Note: the PDK is modified. The flow below ran on IHP SG13G2 with a modified .lib file, in which the cells' delays, pin capacitances and power were randomly rescaled. The results are therefore not those of the original IHP SG13G2. The other PDK files (.lef, .gds, wire RC) are unchanged.

===== src/rtl/fifo_pkg.sv =====
// Shared definitions for the FIFO buffer and its serial transmit stage.
package fifo_pkg;

  // Word width and depth shared with the stack/FIFO buffer block.
  localparam int DEF_WIDTH = 8;
  localparam int DEF_DEPTH = 8;

  typedef enum logic [2:0] {
    IDLE   = 3'd0,
    ACK    = 3'd1,
    START  = 3'd2,
    DATA   = 3'd3,
    PARITY = 3'd4,
    STOP   = 3'd5
  } tx_state_t;

endpackage


===== src/rtl/fifo_uart_tx_bit_timer.sv =====
// Bit-period timer: counts clk cycles while enabled, pulses bit_tick on the
// last cycle of each serial bit, and parks at zero when disabled.
module bit_timer #(
  parameter int CLKS_PER_BIT = 16
) (
  input  logic clk,
  input  logic rst_n,
  input  logic en,
  output logic bit_tick
);

  localparam int CW = (CLKS_PER_BIT > 1) ? $clog2(CLKS_PER_BIT) : 1;
  localparam logic [CW-1:0] TC = CW'(CLKS_PER_BIT - 1);

  logic [CW-1:0] cnt;

  // Cycle counter: wraps at terminal count, cleared whenever disabled.
  always_ff @(posedge clk or negedge rst_n) begin
    if (!rst_n) begin
      cnt <= '0;
    end else if (!en || cnt == TC) begin
      cnt <= '0;
    end else begin
      cnt <= cnt + CW'(1);
    end
  end

  assign bit_tick = en && (cnt == TC);

endmodule


===== src/rtl/fifo_uart_tx.sv =====
// Serial transmitter fed from the FIFO buffer over a four-phase pop handshake.
//
//   state  | meaning
//   IDLE   | line high, waiting for rx_rdy; captures the word on rx_rdy
//   ACK    | rx_done held high until the buffer drops rx_rdy
//   START  | start bit (line low)
//   DATA   | WIDTH data bits, LSB first
//   PARITY | even-parity bit (only when PARITY_EN=1)
//   STOP   | stop bit (line high), then back to IDLE
module fifo_uart_tx
  import fifo_pkg::*;
#(
  parameter int WIDTH        = DEF_WIDTH,
  parameter int CLKS_PER_BIT = 16,
  parameter int PARITY_EN    = 1
) (
  input  logic             clk,
  input  logic             rst_n,
  input  logic             rx_rdy,
  output logic             rx_done,
  input  logic [WIDTH-1:0] in_data,
  output logic             tx_line,
  output logic             busy
);

  localparam int BCW = $clog2(WIDTH + 1);
  localparam logic [BCW-1:0] LAST_BIT = BCW'(WIDTH - 1);

  tx_state_t        state, state_nxt;
  logic [WIDTH-1:0] shift_q, shift_nxt;
  logic             parity_q;
  logic [BCW-1:0]   bit_cnt;
  logic             tick, timer_en;
  logic             tx_nxt, done_nxt, busy_nxt;

  assign timer_en = (state == START) || (state == DATA) ||
                    (state == PARITY) || (state == STOP);

  bit_timer #(.CLKS_PER_BIT(CLKS_PER_BIT)) u_bit_timer (
    .clk      (clk),
    .rst_n    (rst_n),
    .en       (timer_en),
    .bit_tick (tick)
  );

  // State register.
  always_ff @(posedge clk or negedge rst_n) begin
    if (!rst_n) state <= IDLE;
    else        state <= state_nxt;
  end

  // Next-state and next shift-register contents.
  always_comb begin
    state_nxt = state;
    shift_nxt = shift_q;
    unique case (state)
      IDLE: if (rx_rdy) begin
        state_nxt = ACK;
        shift_nxt = in_data;
      end
      ACK:    if (!rx_rdy) state_nxt = START;
      START:  if (tick) state_nxt = DATA;
      DATA: if (tick) begin
        shift_nxt = shift_q >> 1;
        if (bit_cnt == LAST_BIT) state_nxt = (PARITY_EN != 0) ? PARITY : STOP;
      end
      PARITY: if (tick) state_nxt = STOP;
      STOP:   if (tick) state_nxt = IDLE;
      default: state_nxt = IDLE;
    endcase
  end

  // Output values for the coming cycle, derived from the next state so the
  // registered outputs line up with the state they belong to.
  always_comb begin
    tx_nxt   = 1'b1;
    done_nxt = 1'b0;
    busy_nxt = 1'b1;
    unique case (state_nxt)
      IDLE:    busy_nxt = 1'b0;
      ACK:     done_nxt = 1'b1;
      START:   tx_nxt   = 1'b0;
      DATA:    tx_nxt   = shift_nxt[0];
      PARITY:  tx_nxt   = parity_q;
      STOP:    tx_nxt   = 1'b1;
      default: busy_nxt = 1'b0;
    endcase
  end

  // Datapath and registered outputs.
  always_ff @(posedge clk or negedge rst_n) begin
    if (!rst_n) begin
      shift_q  <= '0;
      parity_q <= 1'b0;
      bit_cnt  <= '0;
      tx_line  <= 1'b1;
      rx_done  <= 1'b0;
      busy     <= 1'b0;
    end else begin
      shift_q <= shift_nxt;
      if (state == IDLE && rx_rdy) parity_q <= ^in_data;
      if (state != DATA) begin
        bit_cnt <= '0;
      end else if (tick) begin
        bit_cnt <= (bit_cnt == LAST_BIT) ? '0 : bit_cnt + BCW'(1);
      end
      tx_line <= tx_nxt;
      rx_done <= done_nxt;
      busy    <= busy_nxt;
    end
  end

endmodule

===== config.mk =====
export PLATFORM = ihp-sg13g2
export DESIGN_NAME = fifo_uart_tx
export DESIGN_NICKNAME = d
export VERILOG_FILES = /design/src/rtl/fifo_pkg.sv /design/src/rtl/fifo_uart_tx_bit_timer.sv /design/src/rtl/fifo_uart_tx.sv
export SDC_FILE = /design/constraint.sdc
export NUM_CORES = 1
export LEC_CHECK = 0
export CAP_MARGIN = 20
export CORE_AREA = 18 18 113 116
export CTS_BUF_LIST = sg13g2_buf_16
export CTS_CLUSTER_SIZE = 7
export DETAILED_ROUTE_END_ITERATION = 10
export DIE_AREA = 0 0 131 134
export DONT_BUFFER_PORTS = 1
export LIB_FILES = /design/modified/sg13g2_stdcell_typ_1p20V_25C.lib
export PLACE_DENSITY = 0.47
export SETUP_SLACK_MARGIN = 0.3
export SLEW_MARGIN = 25
export SYNTH_ARGS = -nofsm -noshare
export SYNTH_HDL_FRONTEND = slang
export SYNTH_SLANG_ARGS = --single-unit

===== constraint.sdc =====
create_clock -name clk -period 1.9 [get_ports clk]
set_clock_uncertainty 0.05 [all_clocks]
set_input_delay 0.475 -clock clk [delete_from_list [all_inputs] [get_ports clk]]
set_output_delay 0.475 -clock clk [all_outputs]
set_load 0.01 [all_outputs]

===== ihp-sg13g2_excerpts/config.mk =====
# Some lines of ihp-sg13g2/config.mk
# The design's config.mk overrides what is set with ?=.
export DONT_USE_CELLS += \
sg13g2_lgcp_1 \
sg13g2_sighold \
sg13g2_slgcp_1 \
sg13g2_dfrbp_2
export IO_PLACER_V ?= Metal2
export IO_PLACER_H ?= Metal3
export MIN_ROUTING_LAYER    ?= Metal2
export MAX_ROUTING_LAYER    ?= Metal5

===== ihp-sg13g2_excerpts/tech.lef =====
# Some lines of ihp-sg13g2/lef/sg13g2_tech.lef
LAYER Metal1
  TYPE ROUTING ;
  DIRECTION HORIZONTAL ;
  PITCH 0.42 ;
  WIDTH 0.16 ;
END Metal1
LAYER Metal2
  TYPE ROUTING ;
  DIRECTION VERTICAL ;
  PITCH 0.48 ;
  WIDTH 0.20 ;
END Metal2
LAYER Metal3
  TYPE ROUTING ;
  DIRECTION HORIZONTAL ;
  PITCH 0.42 ;
  WIDTH 0.20 ;
END Metal3
LAYER Metal4
  TYPE ROUTING ;
  DIRECTION VERTICAL ;
  PITCH 0.48 ;
  WIDTH 0.20 ;
END Metal4
LAYER Metal5
  TYPE ROUTING ;
  DIRECTION HORIZONTAL ;
  PITCH 0.42 ;
  WIDTH 0.20 ;
END Metal5
# Some lines of ihp-sg13g2/lef/sg13g2_stdcell.lef
SITE CoreSite
  CLASS CORE ;
  SIZE 0.48 BY 3.78 ;
END CoreSite

===== ihp-sg13g2_excerpts/setRC.tcl =====
# Some lines of ihp-sg13g2/setRC.tcl
# Resistance in kohm and capacitance in pF, per um of wire. Final timing uses extracted values instead.
set_layer_rc -layer Metal2 -resistance 2.53519E-03 -capacitance 1.69121E-04
set_layer_rc -layer Metal3 -resistance 1.54329E-03 -capacitance 1.82832E-04
set_layer_rc -layer Metal4 -resistance 6.31424E-04 -capacitance 1.66454E-04
set_layer_rc -layer Metal5 -resistance 6.84051E-04 -capacitance 8.57431E-05
set_wire_rc -signal -resistance 2.07259E-03 -capacitance 1.73072E-04
set_wire_rc -clock -resistance 2.48603E-03 -capacitance 1.44812E-04

===== ihp-sg13g2_excerpts/modified/cells.lib =====
/* modified .lib: these are not the original PDK's values */
/* Excerpt of the modified library that the flow read. Cells: for some kinds of gate, the type with
   the most instances after synthesis of run 1. It also covers part of the worst setup path after
   synthesis of run 1. Delay tables are given for some arcs of that path, cut to the rows and
   columns near its slews and loads. The other tables are samples, cut to their first index points.
   Everything else is left out. */
/* /design/modified/sg13g2_stdcell_typ_1p20V_25C.lib (modified) */
library (sg13g2_stdcell_typ_1p20V_25C) {
  delay_model : table_lookup;
  capacitive_load_unit (1,pf);
  leakage_power_unit : "1pW";
  time_unit : "1ns";
  voltage_unit : "1V";
  nom_voltage : 1.2;
  power_lut_template (POWER_7x7ds1) {
    variable_1 : input_transition_time;
    variable_2 : total_output_net_capacitance;
  }
  lu_table_template (TIMING_DELAY_7x7ds1) {
    variable_1 : input_net_transition;
    variable_2 : total_output_net_capacitance;
  }
  power_lut_template (passive_POWER_7x1ds1) {
    variable_1 : input_transition_time;
  }
  cell (sg13g2_a22oi_1) {
    area : 10.8486;
    cell_leakage_power : 72.2098;
    pin (Y) {
      direction : "output";
      function : "!((A1*A2)+(B1*B2))";
      max_capacitance : 0.3;
      timing () {
        related_pin : "A1";
        timing_sense : negative_unate;
        timing_type : combinational;
        cell_rise (TIMING_DELAY_7x7ds1) {
          index_1 ("0.0186, 0.0966, 0.174");
          index_2 ("0.001, 0.0234");
          values ( \
            "0.0562383, 0.192972", \
            "0.0853091, 0.22761", \
            "0.102597, 0.256442" \
          );
        }
      }
    }
    pin (A1) {
      direction : "input";
      capacitance : 0.00291739;
    }
    pin (A2) {
      direction : "input";
      capacitance : 0.00290995;
    }
    pin (B1) {
      direction : "input";
      capacitance : 0.0028556;
    }
    pin (B2) {
      direction : "input";
      capacitance : 0.00283447;
    }
  }
  cell (sg13g2_and4_1) {
    area : 14.5152;
    cell_leakage_power : 68.359;
    pin (X) {
      direction : "output";
      function : "(A*B*C*D)";
      max_capacitance : 0.3;
      timing () {
        related_pin : "A";
        timing_sense : positive_unate;
        timing_type : combinational;
        cell_rise (TIMING_DELAY_7x7ds1) {
          index_1 ("0.0186, 0.0966, 0.174");
          index_2 ("0.001, 0.0234");
          values ( \
            "0.118334, 0.204516", \
            "0.149614, 0.23651", \
            "0.175162, 0.263011" \
          );
        }
      }
    }
    pin (A) {
      direction : "input";
      capacitance : 0.00163514;
    }
    pin (B) {
      direction : "input";
      capacitance : 0.0017221;
    }
    pin (C) {
      direction : "input";
      capacitance : 0.00171892;
    }
    pin (D) {
      direction : "input";
      capacitance : 0.00172441;
    }
  }
  cell (sg13g2_buf_1) {
    area : 7.2576;
    pin (X) {
      direction : "output";
      function : "A";
      max_capacitance : 0.3;
      timing () {
        related_pin : "A";
        timing_sense : positive_unate;
        timing_type : combinational;
        cell_rise (TIMING_DELAY_7x7ds1) {
          index_1 ("0.174, 0.3294");
          index_2 ("0.001, 0.0234, 0.039, 0.0648");
          values ( \
            "0.0819925, 0.134915, 0.169331, 0.22616", \
            "0.104997, 0.160136, 0.194487, 0.25106" \
          );
        }
      }
    }
    pin (A) {
      direction : "input";
      capacitance : 0.00160701;
    }
  }
  cell (sg13g2_buf_8) {
    area : 23.5872;
    cell_leakage_power : 561.079;
    pin (X) {
      direction : "output";
      function : "A";
      max_capacitance : 2.4;
    }
    pin (A) {
      direction : "input";
      capacitance : 0.0060817;
    }
  }
  cell (sg13g2_dfrbpq_1) {
    area : 48.9888;
    cell_leakage_power : 347.151;
    pin (Q) {
      direction : "output";
      function : "IQ";
      max_capacitance : 0.3;
      timing () {
        related_pin : "CLK";
        timing_sense : non_unate;
        timing_type : rising_edge;
        cell_rise (TIMING_DELAY_7x7ds1) {
          index_1 ("0.0186, 0.0966");
          index_2 ("0.001, 0.0234, 0.039");
          values ( \
            "0.143807, 0.203832, 0.243682", \
            "0.178372, 0.238926, 0.278883" \
          );
        }
      }
    }
    pin (CLK) {
      direction : "input";
      capacitance : 0.00224344;
      internal_power () {
        rise_power (passive_POWER_7x1ds1) {
          index_1 ("0.0186, 0.0966");
          values ( \
            "0.0150236, 0.0144983" \
          );
        }
      }
    }
    pin (D) {
      direction : "input";
      capacitance : 0.00114989;
    }
    pin (RESET_B) {
      direction : "input";
      capacitance : 0.00412019;
    }
    ff (IQ,IQN) {
      clear : "RESET_B'";
      clocked_on : "CLK";
      next_state : "D";
    }
  }
  cell (sg13g2_inv_1) {
    area : 5.4432;
    cell_leakage_power : 60.4831;
    pin (Y) {
      direction : "output";
      function : "!(A)";
      max_capacitance : 0.3;
      timing () {
        related_pin : "A";
        timing_sense : negative_unate;
        timing_type : combinational;
        cell_fall (TIMING_DELAY_7x7ds1) {
          index_1 ("0.0186, 0.0966");
          index_2 ("0.001, 0.0234");
          values ( \
            "0.013521, 0.0490608", \
            "0.0269853, 0.080138" \
          );
        }
      }
    }
    pin (A) {
      direction : "input";
      capacitance : 0.00260938;
    }
  }
  cell (sg13g2_nand2_1) {
    area : 7.2576;
    cell_leakage_power : 76.3709;
    pin (Y) {
      direction : "output";
      function : "!(A*B)";
      max_capacitance : 0.3;
      internal_power () {
        related_pin : "B";
        rise_power (POWER_7x7ds1) {
          index_1 ("0.0186, 0.0966");
          index_2 ("0.001, 0.0234, 0.039");
          values ( \
            "0.00257032, 0.00276473, 0.00273221", \
            "0.00236931, 0.00258536, 0.0025922" \
          );
        }
      }
    }
    pin (A) {
      direction : "input";
      capacitance : 0.00277049;
    }
    pin (B) {
      direction : "input";
      capacitance : 0.002859;
    }
  }
  cell (sg13g2_nand2b_1) {
    area : 9.072;
    pin (Y) {
      direction : "output";
      function : "!(!A_N*B)";
      max_capacitance : 0.3;
      timing () {
        related_pin : "A_N";
        timing_sense : positive_unate;
        timing_type : combinational;
        cell_rise (TIMING_DELAY_7x7ds1) {
          index_1 ("0.0966, 0.174, 0.3294");
          index_2 ("0.001, 0.0234");
          values ( \
            "0.0828779, 0.14694", \
            "0.103281, 0.167929", \
            "0.13203, 0.198851" \
          );
        }
      }
    }
    pin (A_N) {
      direction : "input";
      capacitance : 0.00215249;
    }
    pin (B) {
      direction : "input";
      capacitance : 0.00290436;
    }
  }
  cell (sg13g2_nor2_1) {
    area : 7.2576;
    cell_leakage_power : 60.5342;
    pin (Y) {
      direction : "output";
      function : "!(A+B)";
      max_capacitance : 0.3;
    }
    pin (A) {
      direction : "input";
      capacitance : 0.00218929;
    }
    pin (B) {
      direction : "input";
      capacitance : 0.00210172;
    }
  }
  cell (sg13g2_nor4_1) {
    area : 10.8864;
    pin (Y) {
      direction : "output";
      function : "!(A+B+C+D)";
      max_capacitance : 0.3;
      timing () {
        related_pin : "D";
        timing_sense : negative_unate;
        timing_type : combinational;
        cell_rise (TIMING_DELAY_7x7ds1) {
          index_1 ("0.0186, 0.0966");
          index_2 ("0.001, 0.0234, 0.039");
          values ( \
            "0.0598772, 0.286175, 0.440237", \
            "0.0804219, 0.307574, 0.462357" \
          );
        }
      }
    }
    pin (A) {
      direction : "input";
      capacitance : 0.00215046;
    }
    pin (B) {
      direction : "input";
      capacitance : 0.00216216;
    }
    pin (C) {
      direction : "input";
      capacitance : 0.00214008;
    }
    pin (D) {
      direction : "input";
      capacitance : 0.00203946;
    }
  }
  cell (sg13g2_o21ai_1) {
    area : 9.072;
    cell_leakage_power : 64.5864;
    pin (Y) {
      direction : "output";
      function : "!((A1+A2)*B1)";
      max_capacitance : 0.3;
      timing () {
        related_pin : "A2";
        timing_sense : negative_unate;
        timing_type : combinational;
        cell_fall (TIMING_DELAY_7x7ds1) {
          index_1 ("0.0186, 0.0966");
          index_2 ("0.001, 0.0234, 0.039");
          values ( \
            "0.0322444, 0.109612, 0.162245", \
            "0.0513038, 0.138368, 0.191681" \
          );
        }
      }
    }
    pin (A1) {
      direction : "input";
      capacitance : 0.00286582;
    }
    pin (A2) {
      direction : "input";
      capacitance : 0.00283951;
    }
    pin (B1) {
      direction : "input";
      capacitance : 0.00272819;
    }
  }
  cell (sg13g2_or2_1) {
    area : 9.072;
    cell_leakage_power : 90.767;
    pin (X) {
      direction : "output";
      function : "(A+B)";
      max_capacitance : 0.3;
      timing () {
        related_pin : "A";
        timing_sense : positive_unate;
        timing_type : combinational;
        cell_rise (TIMING_DELAY_7x7ds1) {
          index_1 ("0.0186, 0.0966");
          index_2 ("0.001, 0.0234, 0.039");
          values ( \
            "0.0394567, 0.0856387, 0.116042", \
            "0.0654713, 0.11202, 0.14246" \
          );
        }
      }
    }
    pin (A) {
      direction : "input";
      capacitance : 0.00167875;
    }
    pin (B) {
      direction : "input";
      capacitance : 0.00156204;
    }
  }
  cell (sg13g2_xnor2_1) {
    area : 14.5152;
    cell_leakage_power : 85.6975;
    pin (Y) {
      direction : "output";
      function : "!(A^B)";
      max_capacitance : 0.3;
      timing () {
        related_pin : "A";
        timing_sense : non_unate;
        timing_type : combinational;
        cell_rise (TIMING_DELAY_7x7ds1) {
          index_1 ("0.0186, 0.0966, 0.174");
          index_2 ("0.001, 0.0234, 0.039");
          values ( \
            "0.0495005, 0.169638, 0.251476", \
            "0.0745634, 0.198911, 0.28108", \
            "0.090133, 0.224194, 0.307073" \
          );
        }
      }
      internal_power () {
        related_pin : "B";
        rise_power (POWER_7x7ds1) {
          index_1 ("0.0186, 0.0966");
          index_2 ("0.001, 0.0234, 0.039");
          values ( \
            "0.00676146, 0.00673336, 0.00657996", \
            "0.00647485, 0.00660885, 0.00657629" \
          );
        }
      }
    }
    pin (A) {
      direction : "input";
      capacitance : 0.00556557;
    }
    pin (B) {
      direction : "input";
      capacitance : 0.00503743;
    }
  }
}

# results with the modified .lib
# Cells and area after synthesis of run 1, for the excerpt's cell types
# synth_cells_by_type
cell,n,total_area_um2
dfrbpq_1,23,1126.7
nand2_1,19,137.9
nor2_1,15,108.9
xnor2_1,9,130.6
a22oi_1,9,97.6
inv_1,7,38.1
nand2b_1,3,27.2
o21ai_1,3,27.2
buf_8,2,47.2
and4_1,2,29.0
nor4_1,2,21.8
or2_1,2,18.1
buf_1,2,14.5
other types (9),24,252.2
total,122,2077.1

# Worst setup path after synthesis of run 1, arc by arc
# OpenSTA, ideal clock, no wires.
# synth_launch
kind,input -> register
port_arrival_ns,0.4750
# synth_arcs
cell,pins,edges,input_slew_ns,fanout,output_load_pF,arc_delay_ns,t_out_ns
inv_1,A->Y,rise->fall,0.0000,2,0.0048,0.0156,0.4906
nor4_1,D->Y,fall->rise,0.0121,4,0.0090,0.1384,0.6291
buf_1,A->X,rise->rise,0.1764,10,0.0280,0.1455,0.7746
nand2b_1,A_N->Y,rise->rise,0.0974,1,0.0030,0.0888,0.8634
o21ai_1,A2->Y,rise->fall,0.0272,1,0.0012,0.0349,0.8983
# synth_capture
arrival_ns,0.8983
required_ns,1.7406
slack_ns,0.8424

# results with the modified .lib
==> run_results.csv, run 1 <==
group,metric,value,unit
outcome,status,"completed",
cts,clkTransAtPathRegs,0.02,ns
place,dp_cells,120,
power,leakage,372.9,nW
yosys,synthCells,122,
setup_path,critPathKind,"in -> reg",
die,die_y,134,um
drt,num_vias,816,
global_route,grt_max_degree,24,
power,p_total,0.001987,W
setup_path,end_kind,"register",
cts,clock_latency,0.10,ns
setup_path,crit_arrival,1.11,ns
cts,cts_max_level,2,
timing,rsz0062_at_grt,"false",
drt,wirelength,3067,um
die,core,8936,sq um
cts,cts_resized,0,
drt,dr.pass1.iters,4,
timing,drv_fanout,0,
yosys,synthDistinctLibCells,22,
drt,avgRoutedWirePerCell,24.34,um
die,dieWidth,131,um
yosys,syn_area,2077,sq um
timing,max_slew_margin,0.8548,
yosys,yosysSeqAreaShare,0.5424,
power,ir_drop,2.465,mV
timing,finalSetupTns,0,ns
setup_path,cp-start-kind,"input pin",
layout,n_antenna_cell,0,
drt,wl_metal3,1647,um
die,ios,14,
timing,timing.final.hold_violations,0,
die,rows,25,
timing,report.final.slew_viol_count,0,
timing,worst_hold_slack,0.2095,ns
timing,tightest_slew,0.3640,ns
global_route,grt_usage,0.02682,
drt,ant_nets,0,
layout,drive_gt1_frac,0.05556,
drt,wl_metal2,1394,um
die,taps,0,
layout,syn_to_final_growth,8.821,%
layout,fin_cells,126,
cts,cts_num_sinks,23,
cts,cts_buffers,5,
cts,ctsRootBufferMaster,"buf_16",
cts,cts_hold_buf,0,
timing,fin_crit_sh,0.6162,
global_route,grt_first_pass_wirelength,5061,um
setup_path,worstPathMaxFanout,8,
global_route,antenna_found_initial,0,
setup_path,required,1.84,ns
global_route,first_global_vias,868,
run,max_cap_viol_count,0,
cts,tritoncts,"built",
drt,drc,0,
drt,vias_per_cell,6.476,
drt,drt_iter0_drc,21,
layout,nNetsFinal,138,
cts,clock_path_buffers,2,
timing,fmax,854.1,MHz
timing,finalSetupViolCount,0,
place,place_congestion,0.4979,
yosys,syn_area_per_cell,17.03,sq um
place,dp_hpwl,2301,um
drt,wl_metal4,26,um
yosys,yosys_warnings,1,
die,initial_utilization,0.2325,
timing,finalCriticalPeriod,1.171,ns
yosys,ys_ff_latch,23,
place,numPortBuffers,0,
yosys,syn-num-nets,133,
global_route,overflow,0,
hold_path,hold_path_class,"reg -> reg",
power,power_density,879.1,nW/um^2
cts,cts_setup_buffers,0,
die,die_area,17550,sq um
power breakdown:
group	total, W	switching (W)	internal (W)
logic	0.000196	0.0000997	0.0000961
registers	0.00123	0.0000632	0.00116
clock network	0.000566	0.000116	0.000449
total	0.00199	0.000279	0.00171
state kept, by name (all words and copies together) (netlist names):
| name | flops |
|---|---|
| u_bit_timer.cnt | 4 |
| rx_done | 1 |
| parity_q | 1 |
| tx_line | 1 |
| bit_cnt | 4 |
| shift_q | 8 |
| state | 3 |
| busy | 1 |
cells by family after synthesis:
group           count (synthesis)  synth area share
compound gates                 17           0.08195
simple gates                   57            0.2324
buf+inv                        12           0.05241
xor+xnor                       13           0.09084
flops                          23            0.5424
critical path, stage by stage:
cell and delay, ns:
inv_1 0.02, nor4_1 0.29, buf_1 0.19, nand2b_1 0.10, o21ai_1 0.04
cell usage in the layout, fill, tap and decap left out, drive strengths merged:
cell	n
dfrbpq	23
and4	2
nor2b	2
nor2	17
nand2	19
nand4	3
xor2	4
buf	8
nand3b	1
a22oi	9
nand2b	3
nand3	5
or2	2
nor4	2
inv	8
a21oi	5
and2	1
xnor2	9
o21ai	3
synthesized netlist by cell type:
cell type / n / area share
nor2b_1: 2 / 0.0087
xnor2_1: 9 / 0.063
nor2_1: 15 / 0.052
nand3b_1: 1 / 0.0061
and4_1: 2 / 0.014
nand3_1: 5 / 0.022
a21oi_1: 5 / 0.022
nand2_1: 19 / 0.066
buf_2: 1 / 0.0044
buf_8: 2 / 0.023
or2_1: 2 / 0.0087
buf_1: 2 / 0.0070
o21ai_1: 3 / 0.013
and2_1: 1 / 0.0044
nand4_1: 3 / 0.016
inv_1: 7 / 0.018
nand2b_1: 3 / 0.013
dfrbpq_1: 23 / 0.54
nor4_1: 2 / 0.010
nor2_2: 2 / 0.010
a22oi_1: 9 / 0.047
xor2_1: 4 / 0.028
per-layer routing:
metal   part of all wire  track usage  up-vias
Metal1                 -            -      435
Metal2              0.45      0.05732      377
Metal3              0.54      0.05055        4
Metal4            0.0085            0        0
Metal5                 0            0        -
cell type report:
type | count | area, sq um
clock buffers | 5 | 226.8
clock inverters | 1 | 5.443
fillers | 628 | 6675
inverters | 7 | 38.10
multi-input cells | 87 | 841.9
flip-flops and latches | 23 | 1127
repair buffers | 3 | 21.77
through the flow:
step / util / setup WS [ns] / cell area (sq um)
6_report: 0.2530 / 0.7292 / 2261
3_5_place_dp: 0.2270 / 0.6427 / 2029
5_1_grt: 0.2530 / 0.6475 / 2261
4_1_cts: 0.2530 / 0.7439 / 2261
2_1_floorplan: - / 0.8424 / 2077
3_3_place_gp: 0.2270 / 0.6710 / 2029
worst paths after layout:
kind,depth (start not counted),slack (ns),start,end
worst max-delay path,5,0.73,rx_rdy,shift_q[7]
worst min-delay path,2,0.21,shift_q[1],shift_q[1]
worst max register to register,5,0.78,state[0],shift_q[7]
worst min register to register,2,0.21,shift_q[1],shift_q[1]
max in group asynchronous,0,1.36,rst_n,state[2]
min in group asynchronous,0,0.42,rst_n,shift_q[7]
Power figures use the tool's default switching activity.
==> run 2: changes to the inputs <==
--- a/config.mk
+++ b/config.mk
@@ -13,7 +13,7 @@
 export DIE_AREA = 0 0 131 134
 export DONT_BUFFER_PORTS = 1
 export LIB_FILES = /design/modified/sg13g2_stdcell_typ_1p20V_25C.lib
-export PLACE_DENSITY = 0.47
+export PLACE_DENSITY = 0.48
 export SETUP_SLACK_MARGIN = 0.3
 export SLEW_MARGIN = 25
 export SYNTH_ARGS = -nofsm -noshare
==> constraint.sdc (replaced) <==
create_clock -name clk -period 1 [get_ports clk]
set_clock_uncertainty 0.05 [all_clocks]
set_input_delay 0.25 -clock clk [delete_from_list [all_inputs] [get_ports clk]]
set_output_delay 0.25 -clock clk [all_outputs]
set_load 0.01 [all_outputs]
# results with the modified .lib
==> run 2 against run 1 <==
Global-route usage rose by 0.34 points. Combinational power grew to 3.0 times the previous value. Via count grew 21%. Critical path depth down 1. Total power increased by 100%. Cell area is 14% higher. First-iteration DRC count grew 95%. Critical path type is now reg -> reg.
==> run_results.csv, run 2 (synthesized netlist as in run 1, its figures left out) <==
group,metric,value,unit
outcome,status,"completed",
setup_path,critPathSlowestCell,"and4_2",
die,die_y,134,um
drt,avgRoutedWirePerCell,23.98,um
cts,cts_hold_buf,0,
place,dp_cells,125,
timing,finalSetupViolCount,0,
cts,clock_path_buffers,2,
setup_path,end_kind,"register",
timing,report.final.slew_viol_count,0,
timing,max_slew_margin,0.9429,
power,ir_drop,10.44,mV
die,ios,14,
global_route,overflow,0,
cts,clkTransAtPathRegs,0.02,ns
cts,clock_latency,0.10,ns
setup_path,crit_family,"simple AND/OR/NAND/NOR gates",
cts,cts_buffers,5,
place,place_congestion,0.4944,
drt,wl_metal2,1895,um
power,power_density,1562,nW/um^2
die,rows,25,
cts,tritoncts,"built",
timing,drv_fanout,0,
layout,largest_reg_flops,8,
drt,drc,0,
layout,largestRegisters,"shift_q x8, bit_cnt x4, u_bit_timer.cnt x4",
hold_path,hold_path_class,"in -> async",
run,max_cap_viol_count,0,
power,p_total,0.004034,W
timing,finalCriticalPeriod,0.9327,ns
drt,vias_per_cell,6.234,
setup_path,critPathBufInv,1,
place,dp_hpwl,2546,um
drt,highest_layer,"Metal4",
global_route,grt_first_pass_wirelength,5860,um
global_route,grt_max_degree,24,
drt,wl_metal4,124,um
setup_path,required,0.92,ns
die,initial_utilization,0.2325,
drt,dr.pass1.iters,4,
drt,wl_metal3,1769,um
layout,syn_to_final_growth,24.28,%
cts,cts_max_level,2,
timing,fmax,1072,MHz
cts,cts_num_sinks,23,
die,taps,0,
timing,tightest_slew,0.1431,ns
layout,n_antenna_cell,0,
layout,final_cell_mix,"buf_1 (23), dfrbpq_1 (19), nand2_1 (16)",
place,numPortBuffers,0,
setup_path,worstPathCellList,"buf_1 > and4_2 > or2_1 > nand4_1",
timing,finalSetupTns,0,ns
drt,drt_iter0_drc,41,
drt,wirelength,3789,um
power,leakage,359.8,nW
global_route,grt_usage,0.03020,
timing,rsz0062_at_grt,"true",
drt,num_vias,985,
global_route,antenna_found_initial,0,
setup_path,max_stage_delay,0.24,ns
layout,layout_commonest_cell,"buf_1",
die,dieWidth,131,um
layout,nNetsFinal,168,
cts,ctsRootBufferMaster,"buf_16",
die,core,8936,sq um
drt,ant_nets,0,
die,die_area,17550,sq um
setup_path,critPathKind,"reg -> reg",
layout,fin_cells,158,
timing,timing.final.hold_violations,0,
setup_path,crit_arrival,0.85,ns
timing,fin_crit_sh,0.9327,
layout,max_flop_register,"shift_q",
global_route,first_global_vias,945,
setup_path,cp-start-kind,"register",
layout,drive_gt1_frac,0.1899,
timing,worst_hold_slack,0.1898,ns
setup_path,worstPathMaxFanout,7,
-- run 2: routing by layer --
layer	vias up	global-route usage
Metal4	0	0.0005511
Metal3	32	0.05255
Metal2	455	0.06999
Metal1	498	-
Metal5	-	0
-- run 2: final timing paths --
| check | end | cells after the start | startpoint | slack, ns |
|---|---|---|---|---|
| max in group asynchronous | state[0] | 0 | rst_n | 0.69 |
| min reg2reg | shift_q[6] | 2 | shift_q[6] | 0.21 |
| max reg2reg | state[0] | 4 | state[0] | 0.07 |
| min in group clk | shift_q[7] | 2 | in_data[7] | 0.19 |
| min | shift_q[3] | 0 | rst_n | 0.19 |
| max | state[0] | 4 | state[0] | 0.07 |
-- run 2: cell type report --
class | count | area [sq um]
clock buffer | 5 | 226.8
clock inverter | 3 | 16.33
fill | 605 | 6354
inverter | 7 | 38.10
multi-input combinational | 87 | 880.0
sequential | 23 | 1134
timing repair buffer | 33 | 286.7
-- run 2: stage by stage --
step	worst slack [ns]	utilization	cell area [sq um]
floorplan	0.1639	-	2085
global placement	0.07132	0.2317	2070
detailed placement	0.09292	0.2317	2070
CTS	0.1373	0.2804	2506
global route	0.03776	0.2889	2582
finish	0.06734	0.2889	2582
-- run 2: power by group --
| part | total [W] | internal, W | switching (W) |
|---|---|---|---|
| Combinational | 0.000586 | 0.000327 | 0.000259 |
| Sequential | 0.00235 | 0.00223 | 0.000126 |
| Clock | 0.00110 | 0.000861 | 0.000235 |
-- run 2: timing repair --
action,4_1_cts,5_1_grt
endpoints found under the hold margin,0,0
setup buffers,19,6
setup endpoints to repair,18,22
pin swaps,15,6
resized for setup,13,9
==> run 3: changes to the inputs <==
--- a/config.mk
+++ b/config.mk
@@ -14,7 +14,6 @@
 export DONT_BUFFER_PORTS = 1
 export LIB_FILES = /design/modified/sg13g2_stdcell_typ_1p20V_25C.lib
 export PLACE_DENSITY = 0.48
-export SETUP_SLACK_MARGIN = 0.3
 export SLEW_MARGIN = 25
 export SYNTH_ARGS = -nofsm -noshare
 export SYNTH_HDL_FRONTEND = slang
# results with the modified .lib
==> run 3 against run 2 <==
Hold slack got worse by 0.0062 ns. Clock power about the same. Critical path depth increased by 1. Largest cell class unchanged.
==> run_results.csv, run 3 (synthesized netlist as in run 1, its figures left out) <==
group,metric,value,unit
timing,tightest_slew,0.2031,ns
timing,fmax,1095,MHz
layout,largest_reg_flops,8,
layout,nNetsFinal,144,
cts,ctsRootBufferMaster,"buf_16",
layout,multi_input_area,841.9,sq um
drt,wl_metal2,1411,um
place,place_congestion,0.5143,
setup_path,rr_worst_depth,5,
drt,vias_per_cell,6.091,
layout,seq_area,1127,sq um
cts,tritoncts,"built",
power,internal-power,0.003261,W
layout,max_flop_register,"shift_q",
place,dp_hpwl,2299,um
cts,cts_num_sinks,23,
setup_path,critPathKind,"reg -> reg",
setup_path,reg2reg_slack,0.09,ns
die,rows,25,
global_route,grt_first_pass_wirelength,5040,um
die,ios,14,
cts,clock_path_buffers,2,
drt,drt_iter0_drc,12,
power,clkPwrFrac,0.285,
hold_path,hold_path_class,"in -> reg",
global_route,overflow,0,
drt,ant_nets,0,
layout,drive_gt1_frac,0.06061,
power,ir_drop,6.945,mV
layout,nFillCells,606,
drt,dr.pass1.iters,2,
die,die_area,17550,sq um
setup_path,r2r-end,"state[0]",
global_route,grt_usage,0.02630,
power,combPwrFrac,0.103,
cts,clkTransAtPathRegs,0.02,ns
place,numPortBuffers,0,
cts,cts_max_level,2,
power,power_density,1647,nW/um^2
drt,wl_metal3,1608,um
layout,largestRegisters,"shift_q x8, bit_cnt x4, u_bit_timer.cnt x4",
power,switching_share,0.1412,
cts,cts_hold_buf,0,
run,max_cap_viol_count,0,
outcome,status,"completed",
layout,layout_commonest_cell,"dfrbpq_1",
global_route,grt_max_degree,24,
timing,worst_hold_slack,0.1836,ns
timing,timing.final.hold_violations,0,
setup_path,required,0.93,ns
setup_path,worstPathMaxFanout,5,
layout,n_antenna_cell,0,
layout,syn_to_final_growth,11.00,%
layout,final_cell_mix,"dfrbpq_1 (23), nand2_1 (19), nor2_1 (15)",
timing,finalCriticalPeriod,0.9135,ns
die,initial_utilization,0.2325,
die,dieWidth,131,um
drt,wl_metal4,0,um
drt,wirelength,3020,um
cts,cts_resized,0,
setup_path,end_kind,"register",
drt,num_vias,804,
die,die_y,134,um
setup_path,cp-start-kind,"register",
power,p_seq_frac,0.612,
power,switching_power,0.0005361,W
hold_path,worst_hold_startpoint,"rx_rdy",
power,leakage,374.6,nW
cts,cts_buffers,5,
timing,max_slew_margin,0.9190,
timing,fin_crit_sh,0.9135,
hold_path,whs_path_depth,2,
timing,finalSetupViolCount,0,
drt,drc,0,
timing,finalSetupTns,0,ns
die,taps,0,
setup_path,crit_arrival,0.84,ns
global_route,first_global_vias,877,
global_route,antenna_found_initial,0,
cts,clock_latency,0.10,ns
setup_path,r2r_start,"u_bit_timer.cnt[0]",
drt,avgRoutedWirePerCell,22.88,um
timing,report.final.slew_viol_count,0,
cts,cts_setup_buffers,0,
die,core,8936,sq um
timing,drv_fanout,0,
hold_path,hold-path-endpoint,"rx_done",
timing,rsz0062_at_grt,"false",
-- run 3: cell types whose count changed in the layout (fill, tap and decap cells not counted), sizes merged --
cell,before,now
buf,38,14
inv,10,8
-- run 3: how the worst max path moves through the flow --
| stage | cells past startpoint | endpoint | from | slack, ns |
|---|---|---|---|---|
| floorplan | 5 | state[0] | u_bit_timer.cnt[0] | 0.11 |
| global placement | 5 | state[0] | bit_cnt[1] | 0.08 |
| detailed placement | 5 | state[0] | u_bit_timer.cnt[0] | 0.09 |
| CTS | 5 | state[0] | u_bit_timer.cnt[0] | 0.09 |
| global route | 5 | state[0] | u_bit_timer.cnt[0] | 0.01 |
| finish | 5 | state[0] | u_bit_timer.cnt[0] | 0.09 |
-- run 3: power by group through the flow --
stage	sequential (W)	clock, W	combinational [W]
3_3_place_gp	0.00233	0	0.000385
5_1_grt	0.00236	0.00113	0.000442
2_1_floorplan	0.00229	0	0.000348
6_report	0.00233	0.00108	0.000390
4_1_cts	0.00233	0.00109	0.000394
3_5_place_dp	0.00233	0	0.000393
-- run 3: metal layers --
| metal | track usage | share of wire |
|---|---|---|
| Metal2 | 0.05428 | 0.47 |
| Metal3 | 0.05095 | 0.53 |
| Metal4 | 0 | 0 |
| Metal5 | 0 | 0 |
-- run 3: layout make-up --
cell class / count / share of cell area
clock buffer: 5 / 0.09835
clock inverter: 1 / 0.002360
inverter: 7 / 0.01652
multi-input combinational: 87 / 0.3651
sequential: 23 / 0.4886
timing repair buffer: 9 / 0.02911
-- run 3: worst max-delay path, cell delays in order, from the launching register on --
cell	delay, ns
dfrbpq_1	0.19
nand3_1	0.13
nor2_2	0.06
and4_1	0.21
or2_1	0.06
nand4_1	0.08
-- run 3: per-stage QoR --
stage | total power [W] | util | cell area [sq um] | instances | setup slack [ns]
floorplan | 0.002636 | - | 2077 | 122 | 0.1138
global placement | 0.002716 | 0.2321 | 2074 | 126 | 0.08301
detailed placement | 0.002726 | 0.2321 | 2074 | 126 | 0.09138
CTS | 0.003816 | 0.2581 | 2306 | 132 | 0.08556
global route | 0.003927 | 0.2581 | 2306 | 132 | 0.01383
finish | 0.003797 | 0.2581 | 2306 | 132 | 0.08645
